<file path="src/rtl/grid_move_ctrl.sv">
// Grid movement controller: owns the player position, paces each step with a
// down-counting timer and reports accepted, finished and refused moves.
module grid_move_ctrl #(
  parameter int MAP_WIDTH   = 8,
  parameter int MAP_HEIGHT  = 8,
  parameter int START_X     = 0,
  parameter int START_Y     = 0,
  parameter int MOVE_CYCLES = 4
) (
  input  logic       clk,
  input  logic       rst,
  input  logic       en,
  input  logic [3:0] key_dir,
  input  logic [3:0] allow,
  output logic [3:0] pos_x,
  output logic [3:0] pos_y,
  output logic [3:0] move_dir,
  output logic       moving,
  output logic       move_done,
  output logic       blocked,
  output logic [7:0] step_count
);

  // state   | meaning
  // IDLE    | waiting for a single-direction request
  // MOVE    | step in progress, timer counts down to 0
  // BLOCKED | request refused, waiting for key_dir to change
  typedef enum logic [1:0] {IDLE, MOVE, BLOCKED} state_t;

  localparam logic [3:0]  X_MAX  = 4'(MAP_WIDTH - 1);
  localparam logic [3:0]  Y_MAX  = 4'(MAP_HEIGHT - 1);
  localparam logic [15:0] T_LOAD = 16'(MOVE_CYCLES - 1);

  state_t      state, state_nxt;
  logic [15:0] timer, timer_nxt;
  logic [3:0]  latched_dir, latched_dir_nxt;
  logic [3:0]  pos_x_nxt, pos_y_nxt, move_dir_nxt;
  logic        moving_nxt, move_done_nxt, blocked_nxt;
  logic [7:0]  step_count_nxt;
  logic        req_valid, in_range, permitted;

  assign req_valid = en && $onehot(key_dir);

  // Defensive map-edge check on top of the external allow mask
  always_comb begin
    in_range = 1'b0;
    case (key_dir)
      4'b1000: in_range = (pos_x < X_MAX);
      4'b0100: in_range = (pos_y != 4'd0);
      4'b0010: in_range = (pos_y < Y_MAX);
      4'b0001: in_range = (pos_x != 4'd0);
      default: in_range = 1'b0;
    endcase
  end

  assign permitted = (|(key_dir & allow)) && in_range;

  always_comb begin
    state_nxt       = state;
    timer_nxt       = timer;
    latched_dir_nxt = latched_dir;
    pos_x_nxt       = pos_x;
    pos_y_nxt       = pos_y;
    move_dir_nxt    = move_dir;
    moving_nxt      = moving;
    move_done_nxt   = 1'b0;
    blocked_nxt     = 1'b0;
    step_count_nxt  = step_count;
    case (state)
      IDLE: begin
        if (req_valid) begin
          if (permitted) begin
            case (key_dir)
              4'b1000: pos_x_nxt = pos_x + 4'd1;
              4'b0001: pos_x_nxt = pos_x - 4'd1;
              4'b0010: pos_y_nxt = pos_y + 4'd1;
              default: pos_y_nxt = pos_y - 4'd1;
            endcase
            move_dir_nxt = key_dir;
            moving_nxt   = 1'b1;
            timer_nxt    = T_LOAD;
            if (step_count != 8'hFF) step_count_nxt = step_count + 8'd1;
            state_nxt    = MOVE;
          end else begin
            blocked_nxt     = 1'b1;
            latched_dir_nxt = key_dir;
            state_nxt       = BLOCKED;
          end
        end
      end
      MOVE: begin
        if (timer != 16'd0) begin
          timer_nxt = timer - 16'd1;
        end else begin
          moving_nxt    = 1'b0;
          move_dir_nxt  = 4'd0;
          move_done_nxt = 1'b1;
          state_nxt     = IDLE;
        end
      end
      BLOCKED: begin
        if (key_dir != latched_dir) state_nxt = IDLE;
      end
      default: state_nxt = IDLE;
    endcase
  end

  always_ff @(posedge clk) begin
    if (rst) begin
      state       <= IDLE;
      timer       <= 16'd0;
      latched_dir <= 4'd0;
      pos_x       <= 4'(START_X);
      pos_y       <= 4'(START_Y);
      move_dir    <= 4'd0;
      moving      <= 1'b0;
      move_done   <= 1'b0;
      blocked     <= 1'b0;
      step_count  <= 8'd0;
    end else begin
      state       <= state_nxt;
      timer       <= timer_nxt;
      latched_dir <= latched_dir_nxt;
      pos_x       <= pos_x_nxt;
      pos_y       <= pos_y_nxt;
      move_dir    <= move_dir_nxt;
      moving      <= moving_nxt;
      move_done   <= move_done_nxt;
      blocked     <= blocked_nxt;
      step_count  <= step_count_nxt;
    end
  end

endmodule

</file>
<file path="config.mk">
export PLATFORM = ihp-sg13g2
export DESIGN_NAME = grid_move_ctrl
export DESIGN_NICKNAME = d
export VERILOG_FILES = /design/src/rtl/grid_move_ctrl.sv
export SDC_FILE = /design/constraint.sdc
export NUM_CORES = 1
export LEC_CHECK = 0
export BUFFER_PORTS_ARGS = -buffer_cell sg13g2_buf_2
export CAP_MARGIN = 20
export CORE_MARGIN = 20
export CORE_UTILIZATION = 41
export DETAILED_ROUTE_END_ITERATION = 10
export SLEW_MARGIN = 5
export SYNTH_ARGS = -nofsm -noshare
export SYNTH_HDL_FRONTEND = slang
export SYNTH_SLANG_ARGS = --single-unit
</file>
<file path="constraint.sdc">
create_clock -name clk -period 2.95 [get_ports clk]
set_input_delay 0.59 -clock clk [delete_from_list [all_inputs] [get_ports clk]]
set_output_delay 0.59 -clock clk [all_outputs]
set_load 0.005 [all_outputs]
</file>
==> reports/summary.txt, run 1 <==
WL Metal2: 4600 um
outcome: completed
CTS sink cnt: 45
Mapped Area: 4830 um2
hold buffers post-CTS: 0
# IOs: 34
worst-case clock buffer depth: 2
cell row count: 28
top-count cell post-synth: dfrbpq_1
CP cell instances: buf_2 -> buf_1 -> nor2b_1 -> and2_1 -> a22oi_1 -> a21o_1 -> buf_1 -> buf_1 -> a22oi_1 -> o21ai_1
DRT antenna net count: 0
r2r endpoint: timer[7]
antenna cells: 0
DRC Markers: 0
crit path DAT: 2.07 ns
synthesized flop and latch total: 45
final setup margin: 0.979 ns
kind of critical path: in2reg
simple-gate share of the synthesized area: 28.4%
Final #Nets: 410
WL Metal4: 29 um
Unique masters post-synth: 34
final wirelength: 8530 um
Compound-Gate Fraction of Synth Area: 14.6%
WP data required: 3.05 ns
largest net degree at the start of global routing: 9
Slowest cell on crit path: a21o_1
Initial DRC Count: 162
Clk Latency, worst-skew pair: 0.23 ns
Leakage: 383 nW
Final GP Congestion: 0.487
Final Skew: 0.00959 ns
main combinational cell family by area after synthesis: simple AND/OR/NAND/NOR gates
unrepaired setup endpoints after global routing: no
Tightest Pin Transition: 0.345 ns
Finish-stage setup viols: 0
All-Layer GR Usage: 5.71%
antenna violations before repair: 0
crit path launch type: input pin
clk slew on worst S/H paths: 0.05 ns
CP peak stage delay: 0.27 ns
sequential fraction of the synthesis area: 45.6%
CTS root buf: buf_4
first-pass GRT wire length: 14400 um
CTS Buf Count: 9
TritonRoute pass-1 iters: 4
CTS tree: built
tap cells: 0
dpl hpwl: 6540 um
Synth-to-Final Area Change: 14.0%
Final TNS setup: 0 ns
xor and xnor area share after synthesis: 2.70%
Placement Setup Slack: 0.745 ns
FMAX: 507 MHz
Synth area leader: dfrbpq_1
Max H-tree Level: 3
r2r setup slk: 1.31 ns
worst vdd ir: 3660 uV
max cap viols: 0
Vias: 2276
Die Wd: 149 um
worst r2r src: pos_x[0]
period utilization: 66.8%
Post-CTS Resized: 0
Slew Limit Fails: 0
vias in the first global route: 2505
fraction of layout cells with a size suffix above 1: 11.8%
Tmin final: 1.97 ns
Core Box Area: 11400 um2
grt ovf: 0
initial core utilization: 42.3%
pins over their fanout limit: 0
full die area: 22100 um2
Synth Instances: 312
Fin. Hold Viols: 0
CP max FO: 8
critical path endpoint category: register
Metal3 Wirelength: 3910 um
HP Class: reg2reg
pwr dens: 208 nW/um2
most frequent CP cell: buf_1
Worst Setup SP: key_dir[1]
R2R cell count: 9
slew margin rel.: 86.3%
vias per cell: 5.69
WL per Instance: 21.3 um
height of the die: 149 um
Port Buf Inserts: 33
mux cell area share after synthesis: 2.25%
Hold Path Origin: timer[15]
top area cells in the synthesized netlist: dfrbpq_1, o21ai_1, a21oi_1
share of Yosys cell area claimed by the top area cell type: 45.6%
most frequent cells after synthesis: dfrbpq_1, o21ai_1, a21oi_1, nor2_1, nand3_1
post-CTS setup buffer count: 0
Synth Flop Type: dfrbpq_1
crit path capture: timer[7]
Ys Warns: 1
Mean Syn Cell Area: 15.5 um2
-- placed cells by master, fill, tap and decap left out --
master    instances
or4_1             5
a21o_1            7
nor3_1            7
and3_1            2
and2_2            1
nor4_1            3
nor2_1           26
nand3_1          22
a22oi_1           9
mux2_1            6
o21ai_1          28
nor3_2            2
a221oi_1          1
inv_1            20
nand2b_1          5
a21oi_1          26
xor2_1            5
or2_1             5
buf_1            17
buf_4             9
nand4_1          11
xnor2_1           4
nand2_1          19
nor4_2            1
nor2b_1          12
tiehi            45
dfrbpq_1         45
or3_1             3
and2_1            8
buf_2            33
and4_1            3
a21oi_2           1
nand3b_1          9
-- worst max-delay path, delay by kind of cell --
family / cells / cell delay (ns)
buf+inv: 4 / 0.58
compound gates: 4 / 0.67
simple gates: 2 / 0.23
-- cells by family after synthesis --
family / count (synthesis)
multiplexers: 6
flip-flops: 45
other: 1
AND/OR/NAND/NOR: 144
XOR/XNOR: 9
buffers and inverters: 35
AO/OA/AOI/OAI: 72
-- how the worst min path moves through the flow --
stage	slack, ns	to	depth (start not counted)
after floorplan	0.27	timer[15]	2
after global placement	0.29	timer[15]	2
after detailed placement	0.29	timer[15]	2
after CTS	0.30	timer[15]	2
after global routing	0.32	timer[15]	2
final	0.30	timer[15]	2
-- where the power goes --
part	total [mW]	internal, mW	switching (mW)
Combinational	0.0622	0.0226	0.0396
Sequential	0.831	0.828	0.00240
Clock	0.251	0.115	0.135
Total	1.14	0.966	0.177
-- per-stage QoR --
| step | total power, mW | utilization (%) | area [um2] | std cells | hold slack (ns) |
|---|---|---|---|---|---|
| finish | 1.14 | 48.2 | 5510 | 400 | 0.297 |
| global route | 1.18 | 48.2 | 5510 | 400 | 0.321 |
| CTS | 1.15 | 48.2 | 5510 | 400 | 0.301 |
| detailed placement | 0.903 | 46.9 | 5370 | 388 | 0.287 |
| global placement | 0.902 | 46.9 | 5370 | 388 | 0.285 |
| floorplan | 0.892 | - | 5150 | 356 | 0.267 |
-- per-layer routing --
metal | share of wire [%] | GRT usage [%] | vias up
Metal5 | 0 | 0 | -
Metal3 | 46 | 9.21 | 14
Metal2 | 54 | 14.2 | 998
Metal1 | - | - | 1264
Metal4 | 0.34 | 0 | 0
-- cell type report --
class,count,area [um2]
flip-flops and latches,45,2200
multi-input cells,231,2320
clock inverters,3,16.3
fillers,717,5920
tie cells,45,327
repair buffers,50,423
clock buffers,9,131
inverters,17,92.5
-- registers in the layout, indices dropped and copies added, names as in the netlist --
signal	flops
blocked	1
latched_dir	4
move_dir	4
move_done	1
moving	1
pos_x	4
pos_y	4
state	2
step_count	8
timer	16
No activity file was read; power rests on OpenSTA's default activity.
==> run 2, diff against run 1 <==
- clock period: 2.95 -> 1.8 ns (I/O delays scaled with it)
==> run 2 against run 1 <==
Clock-buffer cell count stayed put. Critical path depth is 2 lower. Sequential share of layout area decreased by 0.39 points. Clock skew down 0.0039 ns. Via count rose by 3.6%. Critical endpoint is now timer[5]. Largest power group unchanged.
==> reports/summary.txt, run 2 (synthesis results as in run 1) <==
outcome: completed
grt ovf: 0 (unchanged)
Tmin final: 1.53 ns
tap cells: 0 (unchanged)
Initial DRC Count: 128 (-21%)
clk slew on worst S/H paths: 0.05 ns (about the same)
register area: 2200 um2 (unchanged)
period utilization: 85.2%
most frequent cells in the layout: dfrbpq_1, tiehi, buf_2
dpl hpwl: 6700 um (+2.5%)
fraction of layout cells with a size suffix above 1: 12.4% (+0.63 points)
Crit path max-delay family: compound AO/OA/AOI/OAI gates
worst vdd ir: 2620 uV (-28%)
cell row count: 28 (unchanged)
Placement Setup Slack: 0.0962 ns (-0.649 ns)
first-pass GRT wire length: 14000 um (-2.6%)
Crit path depth: 8 (-2)
most frequent CP cell: a21o_1
initial core utilization: 42.3% (unchanged)
antenna violations before repair: 0 (unchanged)
Tightest Pin Transition: 0.335 ns (-0.00936 ns)
FMAX: 652 MHz
crit path DAT: 1.62 ns (-0.45 ns)
multi-input logic area: 2320 um2 (unchanged)
All-Layer GR Usage: 5.60% (-0.11 points)
max FFs per register: 16 (unchanged)
Port Buf Inserts: 33 (unchanged)
CTS tree: built
Final Skew: 0.00568 ns (-0.00391 ns)
Worst Hold Depth: 2 (unchanged)
CP max FO: 8 (unchanged)
Synth-to-Final Area Change: 15.2%
Slowest cell on crit path: or4_1
final instance area: 5570 um2 (+0.99%)
Reg with most FFs: timer
TritonRoute pass-1 iters: 4 (unchanged)
CP cell instances: or4_1 -> nand3b_1 -> a21o_1 -> a21o_1 -> buf_8 -> buf_4 -> a22oi_1 -> o21ai_1
unrepaired setup endpoints after global routing: no
antenna cells: 0 (unchanged)
WL per Instance: 21.9 um (+2.5%)
CP peak stage delay: 0.25 ns (-0.02 ns)
vias in the first global route: 2315 (-7.6%)
full die area: 22100 um2 (unchanged)
pwr dens: 337 nW/um2 (+62%)
Clk Latency, worst-skew pair: 0.23 ns (about the same)
post-layout util: 48.7% (+0.48 points)
CP bufs+invs: 2 (-2)
WP data required: 1.89 ns (-1.16 ns)
CTS Buf Count: 9 (unchanged)
vias per cell: 5.84 (+2.6%)
R2R cell count: 8 (-1)
HP Class: reg2reg
final setup margin: 0.266 ns (-0.712 ns)
Die Wd: 149 um (unchanged)
Slew Limit Fails: 0 (unchanged)
slew margin rel.: 86.6% (+0.37 points)
max cap viols: 0 (unchanged)
DRC Markers: 0 (unchanged)
CTS root buf: buf_4
crit path launch type: register
critical path endpoint category: register
kind of critical path: reg2reg
hold buffers post-CTS: 0 (unchanged)
Fin. Hold Viols: 0 (unchanged)
CTS sink cnt: 45 (unchanged)
# IOs: 34 (unchanged)
post-CTS setup buffer count: 0 (unchanged)
Tot Pwr: 1.88 mW (+64%)
Post-CTS Resized: 0 (unchanged)
Core Box Area: 11400 um2 (unchanged)
worst-case clock buffer depth: 2 (unchanged)
fillers: 694 (-3.2%)
DRT antenna net count: 0 (unchanged)
Max H-tree Level: 3 (unchanged)
Final #Nets: 414 (+0.98%)
Leakage: 385 nW (+0.31%)
Final GP Congestion: 0.487 (about the same)
largest net degree at the start of global routing: 9 (unchanged)
height of the die: 149 um (unchanged)
Finish-stage setup viols: 0 (unchanged)
Final TNS setup: 0 ns (unchanged)
top flop regs: timer: 16 flops, step_count: 8 flops
DP Area: 5420 um2 (+1.0%)
final wirelength: 8830 um (+3.5%)
pins over their fanout limit: 0 (unchanged)
Vias: 2358 (+3.6%)
[run 2: per-layer routing]
metal,share of wire (%),routed length [um],global-route usage (%)
Metal2,55,4840,14.5
Metal3,44,3900,8.62
Metal4,1.1,98,0
Metal5,0,0,0
[run 2: power breakdown]
part / switching, mW / internal, mW
clock network: 0.221 / 0.189
registers: 0.00380 / 1.36
logic: 0.0658 / 0.0380
[run 2: cell type report]
| class | instances | area share, % |
|---|---|---|
| multi-input combinational | 231 | 41.7 |
| clock buffer | 9 | 2.35 |
| timing repair buffer | 54 | 8.57 |
| inverter | 17 | 1.66 |
| tie | 45 | 5.87 |
| sequential | 45 | 39.6 |
| clock inverter | 3 | 0.293 |
[run 2: path summary, 6_finish.rpt]
| kind | slack, ns | startpoint | to |
|---|---|---|---|
| worst min register to register | 0.30 | timer[15] | timer[15] |
| worst min-delay path | 0.30 | timer[15] | timer[15] |
| worst max-delay path | 0.27 | pos_y[1] | timer[5] |
| worst max register to register | 0.27 | pos_y[1] | timer[5] |
[run 2: metrics by stage]
step                hold slack [ns]  instances
floorplan                     0.267        356
CTS                           0.303        404
global placement              0.285        392
global route                  0.324        404
detailed placement            0.287        392
finish                        0.297        404
[run 2: tightest hold or removal path: stages (launching register included)]
cell and delay [ns]:
dfrbpq_1 0.19, o21ai_1 0.04, nor3_1 0.03
==> run 3, diff against run 2 <==
- CORE_UTILIZATION: 41 -> 53
- PLACE_DENSITY: default -> 0.78
==> run 3 against run 2 <==
Utilization is 16 points higher. First-iteration DRC count up 10%. Clock skew hardly changed. Total power hardly changed. Clock-buffer cell count unchanged. Register-to-register slack is essentially flat. Final area down 0.29%. Global-route usage increased by 1.2 points.
==> reports/summary.txt, run 3 (synthesis results as in run 1) <==
slew margin rel.: 86.3% (-0.28 points)
dpl hpwl: 6600 um (-1.5%)
Post-CTS Resized: 0 (unchanged)
post-CTS setup buffer count: 0 (unchanged)
antenna violations before repair: 0 (unchanged)
crit path launch type: register
unrepaired setup endpoints after global routing: no
Vias: 2378 (+0.85%)
Tmin final: 1.52 ns (-0.0110 ns)
Port Buf Inserts: 33 (unchanged)
Core Box Area: 8620 um2 (-25%)
power share of the sequential group: 72.6% (about the same)
period utilization: 84.6% (-0.61 points)
routing usage on Metal2: 17.7% (+3.2 points)
Initial DRC Count: 141 (+10%)
CTS sink cnt: 45 (unchanged)
WP data required: 1.91 ns (+0.02 ns)
Clk Latency, worst-skew pair: 0.23 ns (about the same)
critical path endpoint category: register
CTS root buf: buf_4
final setup margin: 0.277 ns (+0.0110 ns)
Fin. Hold Viols: 0 (unchanged)
Metal3 Usage GRT: 10.2% (+1.6 points)
Tot Pwr: 1.87 mW (about the same)
Finish-stage setup viols: 0 (unchanged)
Internal Power: 1.58 mW (about the same)
Die Wd: 136 um (-8.8%)
height of the die: 136 um (-8.8%)
most frequent cells in the layout: dfrbpq_1, tiehi, buf_2
crit path DAT: 1.63 ns (about the same)
Final Skew: 0.00600 ns (+0.000321 ns)
pwr dens: 338 nW/um2 (+0.23%)
r2r setup slk: 0.28 ns (about the same)
final wirelength: 8570 um (-3.0%)
Comb pwr share: 5.5% (about the same)
multi-input logic area: 2320 um2 (unchanged)
All-Layer GR Usage: 6.78% (+1.2 points)
Max H-tree Level: 3 (unchanged)
FMAX: 657 MHz (+0.72%)
antenna cells: 0 (unchanged)
Clk pwr share: 21.9% (about the same)
busiest grt layer: Metal2
vias per cell: 5.87 (+0.60%)
CP max FO: 8 (unchanged)
DRT antenna net count: 0 (unchanged)
largest net degree at the start of global routing: 9 (unchanged)
vias in the first global route: 2357 (+1.8%)
Sw Share: 15.5% (-0.023 points)
TritonRoute pass-1 iters: 4 (unchanged)
first-pass GRT wire length: 13800 um (-1.2%)
register area: 2200 um2 (unchanged)
Tightest Pin Transition: 0.342 ns (+0.00701 ns)
fillers: 465 (-33%)
clk slew on worst S/H paths: 0.05 ns (about the same)
hold buffers post-CTS: 0 (unchanged)
CTS tree: built
Final GP Congestion: 0.503 (+3.3%)
Slew Limit Fails: 0 (unchanged)
kind of critical path: reg2reg
CTS Buf Count: 9 (unchanged)
outcome: completed
top flop regs: timer: 16 flops, step_count: 8 flops
max FFs per register: 16 (unchanged)
worst vdd ir: 3630 uV (+38%)
Synth-to-Final Area Change: 14.8%
tap cells: 0 (unchanged)
fraction of layout cells with a size suffix above 1: 11.9% (-0.52 points)
# IOs: 34 (unchanged)
DRC Markers: 0 (unchanged)
max cap viols: 0 (unchanged)
HP Class: in2reg
Leakage: 212 nW (-45%)
total net switching power: 0.290 mW (-0.22%)
initial core utilization: 56.1% (+14 points)
Reg with most FFs: timer
full die area: 18400 um2 (-17%)
Final TNS setup: 0 ns (unchanged)
Metal4 usage: 0.130% (+0.13 points)
WL per Instance: 21.1 um (-3.3%)
Placement Setup Slack: 0.119 ns (+0.0229 ns)
pins over their fanout limit: 0 (unchanged)
Final #Nets: 415 (+0.24%)
grt ovf: 0 (unchanged)
worst-case clock buffer depth: 2 (unchanged)
cell row count: 24 (-14%)
==> run 3: final timing paths <==
check	start	end	depth (start not counted)
setup / recovery	pos_y[1]	move_dir[3]	8
hold / removal	rst	timer[0]	2
setup reg to reg	pos_y[1]	move_dir[3]	8
hold reg to reg	move_dir[2]	move_dir[2]	2
==> run 3: power by group through the flow <==
stage | Clock (mW) | Combinational (mW) | Sequential (mW)
2_1_floorplan | 0 | 0.0833 | 1.38
3_3_place_gp | 0 | 0.0982 | 1.38
3_5_place_dp | 0 | 0.100 | 1.38
4_1_cts | 0.425 | 0.101 | 1.36
5_1_grt | 0.454 | 0.116 | 1.36
6_report | 0.410 | 0.103 | 1.36
==> run 3: area by class of cell <==
cell class,count,share of cell area [%]
multi-input cells,231,41.8
flip-flops and latches,45,39.7
repair buffers,55,8.30
tie cells,45,5.88
clock buffers,9,2.35
inverters,17,1.67
clock inverters,3,0.294
==> run 3: worst max-delay path, stage by stage (launching register included) <==
cell      delay, ns
dfrbpq_1       0.24
or4_1          0.25
nand3b_1       0.06
a21o_1         0.16
a21o_1         0.20
buf_1          0.16
buf_1          0.15
nand3_1        0.11
a21oi_1        0.08
==> run 3: through the flow <==
step,std cells,instance area (um2),utilization [%],hold slack [ns]
2_1_floorplan,356,5150,-,0.267
3_3_place_gp,393,5400,62.7,0.292
3_5_place_dp,393,5400,62.7,0.299
4_1_cts,405,5550,64.4,0.291
5_1_grt,405,5550,64.4,0.280
6_report,405,5550,64.4,0.301
==> run 3: layer usage <==
layer   share of wire, %  routed length [um]  vias to the layer above
Metal1                 -                   -                     1272
Metal2                53                4530                     1052
Metal3                43                3720                       54
Metal4               3.7                 316                        0
Metal5                 0                   0                        -
